## src/rtl/reflet_muldiv_pkg.sv

```systemverilog
// Shared definitions for the reflet multiply/divide peripheral:
// register offsets, CTRL/STAT bit positions and core state encodings.
package reflet_muldiv_pkg;

  localparam int NUM_REGS = 5;

  localparam logic [2:0] REG_CTRL   = 3'd0;
  localparam logic [2:0] REG_OPA    = 3'd1;
  localparam logic [2:0] REG_OPB    = 3'd2;
  localparam logic [2:0] REG_RES_LO = 3'd3;
  localparam logic [2:0] REG_RES_HI = 3'd4;

  localparam int CTRL_START  = 0;
  localparam int CTRL_OP     = 1;
  localparam int CTRL_IRQ_EN = 2;

  localparam int STAT_BUSY   = 0;
  localparam int STAT_OP     = 1;
  localparam int STAT_IRQ_EN = 2;
  localparam int STAT_DONE   = 3;
  localparam int STAT_DBZ    = 4;

  typedef enum logic {
    IDLE = 1'b0,
    RUN  = 1'b1
  } core_state_t;

  typedef enum logic {
    OP_MUL = 1'b0,
    OP_DIV = 1'b1
  } op_t;

endpackage

```

## src/rtl/reflet_muldiv_if.sv

```systemverilog
// Reflet system-bus slice seen by the muldiv peripheral: CPU drives the
// select/address/write side, the peripheral returns read data and its irq.
interface reflet_muldiv_if #(
  parameter int wordsize       = 16,
  parameter int base_addr_size = 15
);

  logic                      enable;
  logic [base_addr_size-1:0] addr;
  logic [wordsize-1:0]       data_in;
  logic                      write_en;
  logic [wordsize-1:0]       data_out;
  logic                      irq;

  modport master (
    output enable, addr, data_in, write_en,
    input  data_out, irq
  );

  modport slave (
    input  enable, addr, data_in, write_en,
    output data_out, irq
  );

endinterface

```

## src/rtl/reflet_muldiv_core.sv

```systemverilog
// Iterative unsigned shift-add multiplier / restoring divider, one step per
// cycle; lo/hi carry the final result during the cycle done_pulse is high.
module reflet_muldiv_core
  import reflet_muldiv_pkg::*;
#(
  parameter int wordsize = 16
) (
  input  logic                clk,
  input  logic                reset,
  input  logic                load,
  input  op_t                 op,
  input  logic [wordsize-1:0] a,
  input  logic [wordsize-1:0] b,
  output logic                busy,
  output logic                done_pulse,
  output logic                dbz,
  output logic [wordsize-1:0] lo,
  output logic [wordsize-1:0] hi
);

  localparam int              CW   = $clog2(wordsize);
  localparam logic [CW-1:0]   LAST = CW'(wordsize - 1);

  core_state_t         state_q;
  op_t                 op_q;
  logic [CW-1:0]       count_q;
  logic [wordsize-1:0] hi_q;
  logic [wordsize-1:0] lo_q;
  logic [wordsize-1:0] b_q;

  logic [wordsize:0]   mul_sum;
  logic [wordsize:0]   div_shift;
  logic [wordsize-1:0] div_diff;
  logic                div_ge;
  logic [wordsize-1:0] hi_nxt;
  logic [wordsize-1:0] lo_nxt;
  logic                accept;
  logic                last;

  // Division by zero never enters RUN; it completes in the load cycle itself.
  assign dbz        = load && (state_q == IDLE) && (op == OP_DIV) && (b == '0);
  assign accept     = load && (state_q == IDLE) && !dbz;
  assign last       = (state_q == RUN) && (count_q == LAST);
  assign busy       = (state_q == RUN);
  assign done_pulse = last || dbz;

  always_comb begin
    mul_sum   = {1'b0, hi_q} + (lo_q[0] ? {1'b0, b_q} : '0);
    div_shift = {hi_q, lo_q[wordsize-1]};
    div_ge    = (div_shift >= {1'b0, b_q});
    div_diff  = div_shift[wordsize-1:0] - b_q;
    if (op_q == OP_MUL) begin
      hi_nxt = mul_sum[wordsize:1];
      lo_nxt = {mul_sum[0], lo_q[wordsize-1:1]};
    end else begin
      hi_nxt = div_ge ? div_diff : div_shift[wordsize-1:0];
      lo_nxt = {lo_q[wordsize-2:0], div_ge};
    end
  end

  assign lo = dbz ? '1 : lo_nxt;
  assign hi = dbz ? a  : hi_nxt;

  // hi_q holds the running partial product / remainder, lo_q the multiplier
  // being consumed or the dividend turning into the quotient.
  always_ff @(posedge clk or negedge reset) begin
    if (!reset) begin
      state_q <= IDLE;
      op_q    <= OP_MUL;
      count_q <= '0;
      hi_q    <= '0;
      lo_q    <= '0;
      b_q     <= '0;
    end else begin
      case (state_q)
        IDLE: begin
          if (accept) begin
            state_q <= RUN;
            op_q    <= op;
            count_q <= '0;
            hi_q    <= '0;
            lo_q    <= a;
            b_q     <= b;
          end
        end
        RUN: begin
          hi_q    <= hi_nxt;
          lo_q    <= lo_nxt;
          count_q <= count_q + CW'(1);
          if (last) begin
            state_q <= IDLE;
          end
        end
        default: state_q <= IDLE;
      endcase
    end
  end

endmodule

```

## src/rtl/reflet_muldiv_periph.sv

```systemverilog
// Memory-mapped muldiv responder: address decode, software-visible registers
// and the read mux; data_out is zero whenever the block is not addressed.
module reflet_muldiv_periph
  import reflet_muldiv_pkg::*;
#(
  parameter int                        wordsize       = 16,
  parameter int                        base_addr_size = 15,
  parameter logic [base_addr_size-1:0] base_addr      = 15'h7F20
) (
  input  logic                 clk,
  input  logic                 reset,
  reflet_muldiv_if.slave       bus
);

  localparam logic [base_addr_size:0] BASE_EXT = {1'b0, base_addr};
  localparam logic [base_addr_size:0] END_EXT  = BASE_EXT + (base_addr_size + 1)'(NUM_REGS);

  logic [base_addr_size:0] addr_ext;
  logic [2:0]              offset;
  logic                    sel;
  logic                    wr;
  logic                    ctrl_wr;
  logic                    start;

  logic [wordsize-1:0] opa;
  logic [wordsize-1:0] opb;
  logic [wordsize-1:0] res_lo;
  logic [wordsize-1:0] res_hi;
  op_t                 op_q;
  logic                irq_en_q;
  logic                done_q;
  logic                dbz_q;

  logic                core_busy;
  logic                core_done;
  logic                core_dbz;
  logic [wordsize-1:0] core_lo;
  logic [wordsize-1:0] core_hi;

  logic [wordsize-1:0] stat;
  logic [wordsize-1:0] rdata;

  // The compare is done one bit wider so a window at the top of the address
  // space cannot wrap.
  assign addr_ext = {1'b0, bus.addr};
  assign sel      = bus.enable && (addr_ext >= BASE_EXT) && (addr_ext < END_EXT);
  assign offset   = 3'(bus.addr - base_addr);
  assign wr       = sel && bus.write_en;
  assign ctrl_wr  = wr && (offset == REG_CTRL) && !core_busy;
  assign start    = ctrl_wr && bus.data_in[CTRL_START];

  reflet_muldiv_core #(
    .wordsize(wordsize)
  ) u_core (
    .clk       (clk),
    .reset     (reset),
    .load      (start),
    .op        (op_t'(bus.data_in[CTRL_OP])),
    .a         (opa),
    .b         (opb),
    .busy      (core_busy),
    .done_pulse(core_done),
    .dbz       (core_dbz),
    .lo        (core_lo),
    .hi        (core_hi)
  );

  // Completion is applied after the CTRL write so a division by zero started
  // by that same write still leaves done and dbz set.
  always_ff @(posedge clk or negedge reset) begin
    if (!reset) begin
      opa      <= '0;
      opb      <= '0;
      res_lo   <= '0;
      res_hi   <= '0;
      op_q     <= OP_MUL;
      irq_en_q <= 1'b0;
      done_q   <= 1'b0;
      dbz_q    <= 1'b0;
    end else begin
      if (wr && !core_busy) begin
        case (offset)
          REG_OPA: opa <= bus.data_in;
          REG_OPB: opb <= bus.data_in;
          REG_CTRL: begin
            op_q     <= op_t'(bus.data_in[CTRL_OP]);
            irq_en_q <= bus.data_in[CTRL_IRQ_EN];
            done_q   <= 1'b0;
            dbz_q    <= 1'b0;
          end
          default: ;
        endcase
      end
      if (core_done) begin
        res_lo <= core_lo;
        res_hi <= core_hi;
        done_q <= 1'b1;
        dbz_q  <= core_dbz;
      end
    end
  end

  always_comb begin
    stat              = '0;
    stat[STAT_BUSY]   = core_busy;
    stat[STAT_OP]     = (op_q == OP_DIV);
    stat[STAT_IRQ_EN] = irq_en_q;
    stat[STAT_DONE]   = done_q;
    stat[STAT_DBZ]    = dbz_q;
    rdata             = '0;
    if (sel) begin
      case (offset)
        REG_CTRL:   rdata = stat;
        REG_OPA:    rdata = opa;
        REG_OPB:    rdata = opb;
        REG_RES_LO: rdata = res_lo;
        REG_RES_HI: rdata = res_hi;
        default:    rdata = '0;
      endcase
    end
  end

  assign bus.data_out = rdata;
  assign bus.irq      = done_q & irq_en_q;

endmodule

```

## src/flat_wrapper.sv

```systemverilog
// flat-port wrapper written by rule: the top's interface ports become plain ports
module reflet_muldiv_periph_flat import reflet_muldiv_pkg::*;
#(
  parameter int                        wordsize       = 16,
  parameter int                        base_addr_size = 15,
  parameter logic [base_addr_size-1:0] base_addr      = 15'h7F20
)
  (clk, reset, bus_enable, bus_addr, bus_data_in, bus_write_en, bus_data_out, bus_irq);
  reflet_muldiv_if #(.wordsize(wordsize), .base_addr_size(base_addr_size)) bus_i ();
  input  logic clk;
  input  logic reset;
  input wire logic [$bits(bus_i.enable)-1:0] bus_enable;
  input wire logic [$bits(bus_i.addr)-1:0] bus_addr;
  input wire logic [$bits(bus_i.data_in)-1:0] bus_data_in;
  input wire logic [$bits(bus_i.write_en)-1:0] bus_write_en;
  output wire logic [$bits(bus_i.data_out)-1:0] bus_data_out;
  output wire logic [$bits(bus_i.irq)-1:0] bus_irq;
  assign bus_i.enable = bus_enable;
  assign bus_i.addr = bus_addr;
  assign bus_i.data_in = bus_data_in;
  assign bus_i.write_en = bus_write_en;
  assign bus_data_out = bus_i.data_out;
  assign bus_irq = bus_i.irq;
  reflet_muldiv_periph #(.wordsize(wordsize), .base_addr_size(base_addr_size), .base_addr(base_addr)) u_core (.clk(clk), .reset(reset), .bus(bus_i));
endmodule
```

## config.mk

```make
export PLATFORM = ihp-sg13g2
export DESIGN_NAME = reflet_muldiv_periph_flat
export DESIGN_NICKNAME = d
export VERILOG_FILES = /design/src/rtl/reflet_muldiv_pkg.sv /design/src/rtl/reflet_muldiv_if.sv /design/src/rtl/reflet_muldiv_core.sv /design/src/rtl/reflet_muldiv_periph.sv /design/src/flat_wrapper.sv
export SDC_FILE = /design/constraint.sdc
export NUM_CORES = 1
export LEC_CHECK = 0
export ABC_CLOCK_PERIOD_IN_PS = 6220
export BUFFER_PORTS_ARGS = -buffer_cell sg13g2_buf_2
export CORE_MARGIN = 20
export CORE_UTILIZATION = 36
export CTS_BUF_LIST = sg13g2_buf_16
export DETAILED_ROUTE_END_ITERATION = 10
export PLACE_DENSITY_LB_ADDON = 0.15
export SKIP_CTS_REPAIR_TIMING = 1
export SYNTH_ARGS = -nofsm -noshare
export SYNTH_HDL_FRONTEND = slang
export SYNTH_SLANG_ARGS = --single-unit
```

## constraint.sdc

```tcl
create_clock -name clk -period 6.22 [get_ports clk]
set_clock_uncertainty 0.15 [all_clocks]
set_input_delay 1.555 -clock clk [delete_from_list [all_inputs] [get_ports clk]]
set_output_delay 1.555 -clock clk [all_outputs]
set_load 0.02 [all_outputs]
```

### Yosys cells after proc, flatten, opt, wreduce, memory -nomap -nowiden

Cells that the tools add are included.
Widths: inputs -> output; s select.

| word-level totals | value |
|---|---|
| flip-flop bits (word level) | 122 |
| output and inout bits | 17 |
| logic and storage cells | 74 |

| operators by class | value |
|---|---|
| add/subtract/negate cells | 4 |
| order comparisons | 3 |
| equality and inequality tests | 6 |
| muxes and demuxes | 21 |
| bitwise gates (word level) | 2 |
| reduce and logical (&&, ||, !) cells | 24 |

Operators by type and width:

| cell | number |
|---|---|
| $mux 16 | 9 |
| $pmux 16 s5 | 1 |
| $pmux 16 s2 | 2 |
| $add 16x16->17 | 1 |
| $ge 17x16->1 | 1 |
| $logic_not 16->1 | 1 |
| $sub 16x16->16 | 1 |
| $ge 15x15->1 const B | 1 |
| $lt 15x15->1 const B | 1 |
| $logic_and 1x1->1 | 12 |
| $reduce_and 2->1 | 5 |
| $pmux 4 s2 | 1 |
| $eq 3x2->1 const B | 2 |
| $mux 1 | 6 |
| $add 4x1->4 const B | 1 |
| $eq 4x4->1 const B | 1 |
| $mux 4 | 1 |
| $reduce_bool 2->1 | 2 |
| $eq 3x1->1 const B | 1 |
| $eq 3x3->1 const B | 1 |
| $logic_not 3->1 | 1 |
| $sub 3x1->3 const B | 1 |
| $logic_not 1->1 | 2 |
| $ne 2x2->1 const B | 1 |
| 4 further kinds | 4 |

### Depth between registers and ports, before layout

Gate-level depths: netlist (run 1).

| logic depth | value |
|---|---|
| depth after elaboration | 14 |
| gate-level depth with buffers | 13 |
| gate-level depth less buffers | 10 |

### Modules after synthesis

A second synthesis (run 1) with hierarchy kept.

| second synthesis, totals | value |
|---|---|
| cells, all modules | 1003 |
| area total of the unflattened synthesis | 15481.3 µm² |

By module, submodules not included:

| module | times used | cells an instance | area each (µm²) |
|---|---|---|---|
| reflet_muldiv_core | 1 | 733 | 9515.9 |
| reflet_muldiv_periph | 1 | 270 | 5965.4 |

### Least setup slack after synthesis (run 1)

OpenSTA, ideal clock, no wires.

| timing path | value |
|---|---|
| path type | input to output |
| from | input bus_addr[0] |
| to | output bus_data_out[10] |
| data arrival time | 2476 ps |
| slack | 2039 ps |
| cell stages on the path | 6 |
| path through | buf_1 -> inv_1 -> nor3_1 -> buf_1 -> a22oi_1 -> a21oi_1 |

| between the ends | value |
|---|---|
| cells in the longest elaborated chain, start to end | 4 |
| elaborated cells on any way between the ends | 12 |
| classes of those cells | add/sub (1); order compare (2); eq/ne (4); mux (2); reduce/logical (3) |

RTL lines:

| element | line | RTL |
|---|---|---|
| start: declaration | flat_wrapper.sv:13 | `input wire logic [$bits(bus_i.addr)-1:0] bus_addr;` |
| $sub 3x1->3 / $ge 15x15->1 (equally long branches) | reflet_muldiv_periph.sv:47, reflet_muldiv_periph.sv:46 |  |
| $eq 3x3->1 (tied with other cells) | reflet_muldiv_periph.sv:112 | `case (offset)` |
| $pmux 16 s5 / $logic_and 1x1->1 (equally long branches) | reflet_muldiv_periph.sv:112, reflet_muldiv_periph.sv:46 |  |
| $mux 16 (*) | reflet_muldiv_periph.sv:111 | `if (sel) begin` |
| end: declaration | flat_wrapper.sv:16 | `output wire logic [$bits(bus_i.data_out)-1:0] bus_data_out;` |

Every way passes the cells marked *; elsewhere a longest branch is shown, timed or not.

### Final worst setup path (run 1)

| timing path | value |
|---|---|
| from | input bus_addr[0] |
| to | output bus_data_out[14] |

The elaborated chain is that of the path after synthesis.

==> results.json, run 1 <==
{
  "ant_nets": 0,
  "finalCritPeriodShare_pct": 72.3,
  "cts-root-buf": "buf_16",
  "drt_drc_violations_left": 0,
  "power.static_leakage_nw": 1520,
  "antenna_cells": 0,
  "row_count": 52,
  "viasPerCell": 6.65,
  "crit_path_start_kind": "input port",
  "ys_ff_latch": 122,
  "numCtsBuffers": 49,
  "setup_violations": 0,
  "multi_input_area_um2": 7500,
  "hold_path.class": "reg -> reg",
  "tightest_slew_ns": 0.619,
  "clk_latency_ns": 0.28,
  "postSynthNetCount": 1002,
  "die_h_um": 242,
  "violations": "fanout limit",
  "slowest_stage": "nor3_1",
  "drv_cap": 0,
  "wl_per_cell_um": 32.1,
  "grt_pass1_wl_mm": 52.7,
  "seqCellArea_um2": 5980,
  "initial_core_util_pct": 37.0,
  "yosysWarnings": 1,
  "dp_hpwl_mm": 27.2,
  "final_cell_mix": "dfrbpq_1 (122), o21ai_1 (93), buf_1 (92)",
  "syn_inst": 967,
  "netlist_area_um2": 14600,
  "pre_cts_slack_ns": 1.74,
  "io_pins": 52,
  "required_ns": 4.51,
  "drive_gt1_share_pct": 10.6,
  "path_delay_family": "buffers and inverters",
  "drt_iter0_drc": 307,
  "metal3_length_mm": 15.6,
  "rsz0062_at_grt": "no",
  "die_area_um2": 58400,
  "grt_max_degree": 17,
  "setup_tns_ns": 0,
  "grt_use_total_pct": 7.87,
  "synth_cell_types": 37,
  "slew_violations": 0,
  "area_growth_pct": 17.1,
  "status": "finished, violations left",
  "grt_pass1_vias": 7501,
  "power_density_nw_per_um2": 151,
  "synth_flop_cell": "dfrbpq_1",
  "cp_max_fo": 8,
  "startpoint": "bus_addr[0]",
  "tritoncts": "done",
  "core_um2": 39500,
  "metal4_length_um": 523,
  "num_tap_cells": 0,
  "cts_buffer_depth": 3,
  "antenna_found_initial": 0,
  "nets": 1113,
  "peakVddDrop_v": 0.00321,
  "drv_fanout": 1,
  "endpoint": "bus_data_out[14]",
  "reg2reg_from": "u_core.opb[14]",
  "portBuffers": 51,
  "synth.avg_cell_area_um2": 15.1,
  "fmax_ghz": 0.222,
  "r2r_cells": 11,
  "critPathCaptureType": "primary output",
  "clk_pin_slew_ns": 0.02,
  "route.vias.total": 7200,
  "ys_seq_area_share_pct": 40.9,
  "crit_path_frequent_cell": "buf_2",
  "mostFrequentLayoutCell": "dfrbpq_1",
  "dr.pass1.iters": 4,
  "finalWirelength_mm": 34.7,
  "path_class": "in -> out",
  "cts_num_sinks": 122,
  "worst-path-stages": 7,
  "hold_viol": 0,
  "final.min_clock_period_ns": 4.50,
  "routabilityCongestion": 0.474,
  "reg2reg_slack_ns": 3.62,
  "fill_cells": 2417,
  "worst-path-buf-inv": 4,
  "wl_metal2_mm": 18.6,
  "slowest_delay_ns": 0.39,
  "r2r_end": "u_core.u_core.lo_q[10]",
  "overflow": 0,
  "crit_arrival_ns": 2.79,
  "slew_headroom_pct": 75.3,
  "die_w_um": 242,
  "crit_chain": "buf_2 -> inv_1 -> nor3_1 -> buf_1 -> a22oi_1 -> a21oi_1 -> buf_2",
  "htree_levels": 5,
  "layout_setup_ws_ns": 1.72
}
-- sequential cells by signal, indices dropped and copies added (netlist names) --
name / count
u_core.res_hi: 16
u_core.u_core.op_q: 1
u_core.done_q: 1
u_core.dbz_q: 1
u_core.u_core.lo_q: 16
u_core.opb: 16
u_core.u_core.count_q: 4
u_core.opa: 16
u_core.irq_en_q: 1
u_core.u_core.b_q: 16
u_core.u_core.busy: 1
u_core.op_q: 1
u_core.res_lo: 16
u_core.u_core.hi_q: 16
-- Yosys cell counts, types with 3 or more instances --
cell | number | area, um^2
nor4_1 | 6 | 65.3
or3_1 | 3 | 38.1
nor2_1 | 76 | 552
or2_1 | 17 | 154
a21oi_1 | 86 | 780
buf_8 | 11 | 259
buf_4 | 14 | 203
nor3_1 | 24 | 218
a22oi_1 | 52 | 564
nand2_1 | 88 | 639
dfrbpq_1 | 122 | 5980
nand3_1 | 26 | 236
nand2b_1 | 20 | 181
mux2_1 | 60 | 1090
o21ai_1 | 93 | 844
nor2b_1 | 14 | 127
and2_1 | 26 | 236
a21o_1 | 9 | 114
buf_1 | 54 | 392
xnor2_1 | 50 | 726
nand4_1 | 14 | 152
inv_2 | 4 | 29.0
inv_1 | 41 | 223
and3_1 | 8 | 102
a221oi_1 | 20 | 290
xor2_1 | 9 | 131
buf_2 | 5 | 45.4
-- power by group --
group	internal [W]	total, W	switching (W)
clock	0.00114	0.00152	0.000379
sequential	0.00102	0.00102	0.000000242
combinational	0.0000134	0.0000383	0.0000248
total	0.00218	0.00258	0.000404
-- layer usage --
| metal | part of all wire, % | GRT usage (%) |
|---|---|---|
| Metal5 | 0.037 | 0 |
| Metal4 | 1.5 | 0 |
| Metal3 | 45 | 12.9 |
| Metal2 | 54 | 19.3 |
-- worst min-delay path by stage --
stage	start	depth (start not counted)	to
6_report	u_core.u_core.hi_q[15]	2	u_core.u_core.hi_q[15]
5_1_grt	u_core.u_core.hi_q[15]	2	u_core.u_core.hi_q[15]
4_1_cts	u_core.u_core.hi_q[15]	2	u_core.u_core.hi_q[15]
3_5_place_dp	u_core.u_core.hi_q[15]	2	u_core.u_core.hi_q[15]
3_3_place_gp	u_core.u_core.hi_q[15]	2	u_core.u_core.hi_q[15]
2_1_floorplan	u_core.dbz_q	2	u_core.dbz_q
-- kinds of logic (layout without fill, tap and decap cells) --
group	Yosys count	count (layout)	share of synthesized area, %
AOI/OAI and AO/OA	262	262	17.9
xor gates and xnor gates	59	59	5.86
buffers and inverters	129	244	7.88
DFF	122	122	40.9
muxes	62	62	7.84
and+or+nand+nor	333	333	19.6
-- metrics by stage --
stage	power [W]	instance area, um^2	hold WS [ns]	util, %	cells
2_1_floorplan	0.00104	14600	0.123	-	967
3_3_place_gp	0.00107	14900	0.130	37.6	1027
3_5_place_dp	0.00107	14900	0.135	37.6	1027
4_1_cts	0.00259	17100	0.142	43.3	1082
5_1_grt	0.00263	17100	0.170	43.3	1082
6_report	0.00258	17100	0.145	43.3	1082
-- tightest hold or removal path, delay by kind of cell, from the launching register on --
family | cells | cell delay (ns)
AOI/OAI and AO/OA | 1 | 0.04
DFF | 1 | 0.17
and+or+nand+nor | 1 | 0.04
-- area by class of cell --
type | instances | area share, %
timing repair buffer | 144 | 6.66
multi-input combinational | 716 | 43.8
clock buffer | 49 | 13.0
sequential | 122 | 34.9
clock inverter | 6 | 0.191
inverter | 45 | 1.47
Power figures use the tool's default switching activity.
==> run 2: changes to the inputs <==
ABC_CLOCK_PERIOD_IN_PS = 3800   (was 6220)
clock period = 3.8 ns   (was 6.22 ns; I/O delays follow)
==> results.json, run 2 (same netlist as run 1, synthesis figures left out) <==
{
  "wl_per_cell_um": 32.2,
  "dp_hpwl_mm": 27.3,
  "placedCellCount": 1031,
  "status": "finished, violations left",
  "cts_buffer_depth": 3,
  "finalCritPeriodShare_pct": 86.1,
  "die_area_um2": 58400,
  "cts-root-buf": "buf_16",
  "tritoncts": "done",
  "fin_cells": 1086,
  "min_from": "u_core.u_core.hi_q[15]",
  "mostFrequentLayoutCell": "dfrbpq_1",
  "die_w_um": 242,
  "num_tap_cells": 0,
  "multi_input_area_um2": 7500,
  "core_um2": 39500,
  "nets": 1117,
  "io_pins": 52,
  "drv_fanout": 1,
  "power_density_nw_per_um2": 245,
  "slew_headroom_pct": 73.8,
  "setup_violations": 0,
  "drv_cap": 0,
  "peakVddDrop_v": 0.00710,
  "finalWirelength_mm": 35.0,
  "violations": "fanout limit",
  "dr.pass1.iters": 5,
  "rsz0062_at_grt": "no",
  "portBuffers": 51,
  "route.vias.total": 7342,
  "clk_latency_ns": 0.29,
  "path_delay_family": "buffers and inverters",
  "drt_drc_violations_left": 0,
  "overflow": 0,
  "final_cell_mix": "dfrbpq_1 (122), o21ai_1 (93), buf_1 (93)",
  "initial_core_util_pct": 37.0,
  "clk_pin_slew_ns": 0.02,
  "crit_arrival_ns": 2.17,
  "setup_tns_ns": 0,
  "hold_viol": 0,
  "final.min_clock_period_ns": 3.27,
  "area_growth_pct": 17.3,
  "slew_violations": 0,
  "routabilityCongestion": 0.473,
  "fmax_ghz": 0.306,
  "ant_nets": 0,
  "row_count": 52,
  "path_class": "in -> out",
  "grt_pass1_wl_mm": 53.4,
  "slowest_delay_ns": 0.47,
  "required_ns": 2.70,
  "fill_cells": 2435,
  "drive_gt1_share_pct": 10.9,
  "grt_use_total_pct": 7.96,
  "die_h_um": 242,
  "crit_path_frequent_cell": "buf_2",
  "crit_path_start_kind": "input port",
  "cp_max_fo": 8,
  "worst-path-buf-inv": 4,
  "startpoint": "bus_addr[0]",
  "slowest_stage": "nor3_1",
  "viasPerCell": 6.76,
  "grt_max_degree": 17,
  "numCtsBuffers": 49,
  "reg2reg_from": "u_core.opb[3]",
  "crit_chain": "buf_2 -> inv_1 -> nor3_1 -> buf_2 -> a22oi_1 -> a21oi_1 -> buf_2",
  "grt_pass1_vias": 7562,
  "cts_num_sinks": 122,
  "hold_path.class": "reg -> reg",
  "power.static_leakage_nw": 1510,
  "antenna_found_initial": 0,
  "critPathCaptureType": "primary output",
  "seqCellArea_um2": 5980,
  "reg2reg_slack_ns": 1.40,
  "drt_iter0_drc": 390,
  "antenna_cells": 0,
  "htree_levels": 5,
  "tightest_slew_ns": 0.656
}
run 2: cell type report:
type	count	share of cell area, %
clock inverter	6	0.190
multi-input combinational	716	43.7
timing repair buffer	148	6.84
inverter	45	1.47
sequential	122	34.8
clock buffer	49	13.0
run 2: power breakdown:
| part | internal [W] | switching, W |
|---|---|---|
| combinational | 0.0000221 | 0.0000402 |
| sequential | 0.00167 | 0.000000395 |
| clock | 0.00187 | 0.000605 |
| total | 0.00356 | 0.000645 |
run 2: worst register-to-register path, stage delays in order, from the launching register on:
cell and delay [ns]:
dfrbpq_1 0.24, nor4_1 0.28, nand4_1 0.31, nor4_1 0.26, inv_1 0.11, nor2_1 0.21
nor2_1 0.20, buf_1 0.24, a22oi_1 0.13, inv_1 0.05, a21o_1 0.10
run 2: worst paths after layout:
path	endpoint	depth (start not counted)
max	bus_data_out[12]	7
min	u_core.u_core.hi_q[15]	2
max reg2reg	u_core.res_hi[10]	10
min reg2reg	u_core.u_core.hi_q[15]	2
max in group asynchronous	u_core.res_hi[6]	4
min in group asynchronous	u_core.opb[3]	1
run 2: routing by layer:
layer	GRT usage [%]	routed length [um]	up-vias
Metal5	0	0	-
Metal4	0	826	0
Metal3	12.8	15700	142
Metal2	19.8	18400	3500
Metal1	-	-	3700
run 2: through the flow:
step	hold WS (ns)	total power (W)	setup WS (ns)	area (um^2)	utilization, %
detailed placement	0.137	0.00175	0.488	14900	37.7
finish	0.140	0.00421	0.527	17200	43.4
global route	0.162	0.00429	0.367	17200	43.4
CTS	0.143	0.00422	0.518	17200	43.4
floorplan	0.123	0.00171	0.829	14600	-
global placement	0.132	0.00175	0.562	14900	37.7
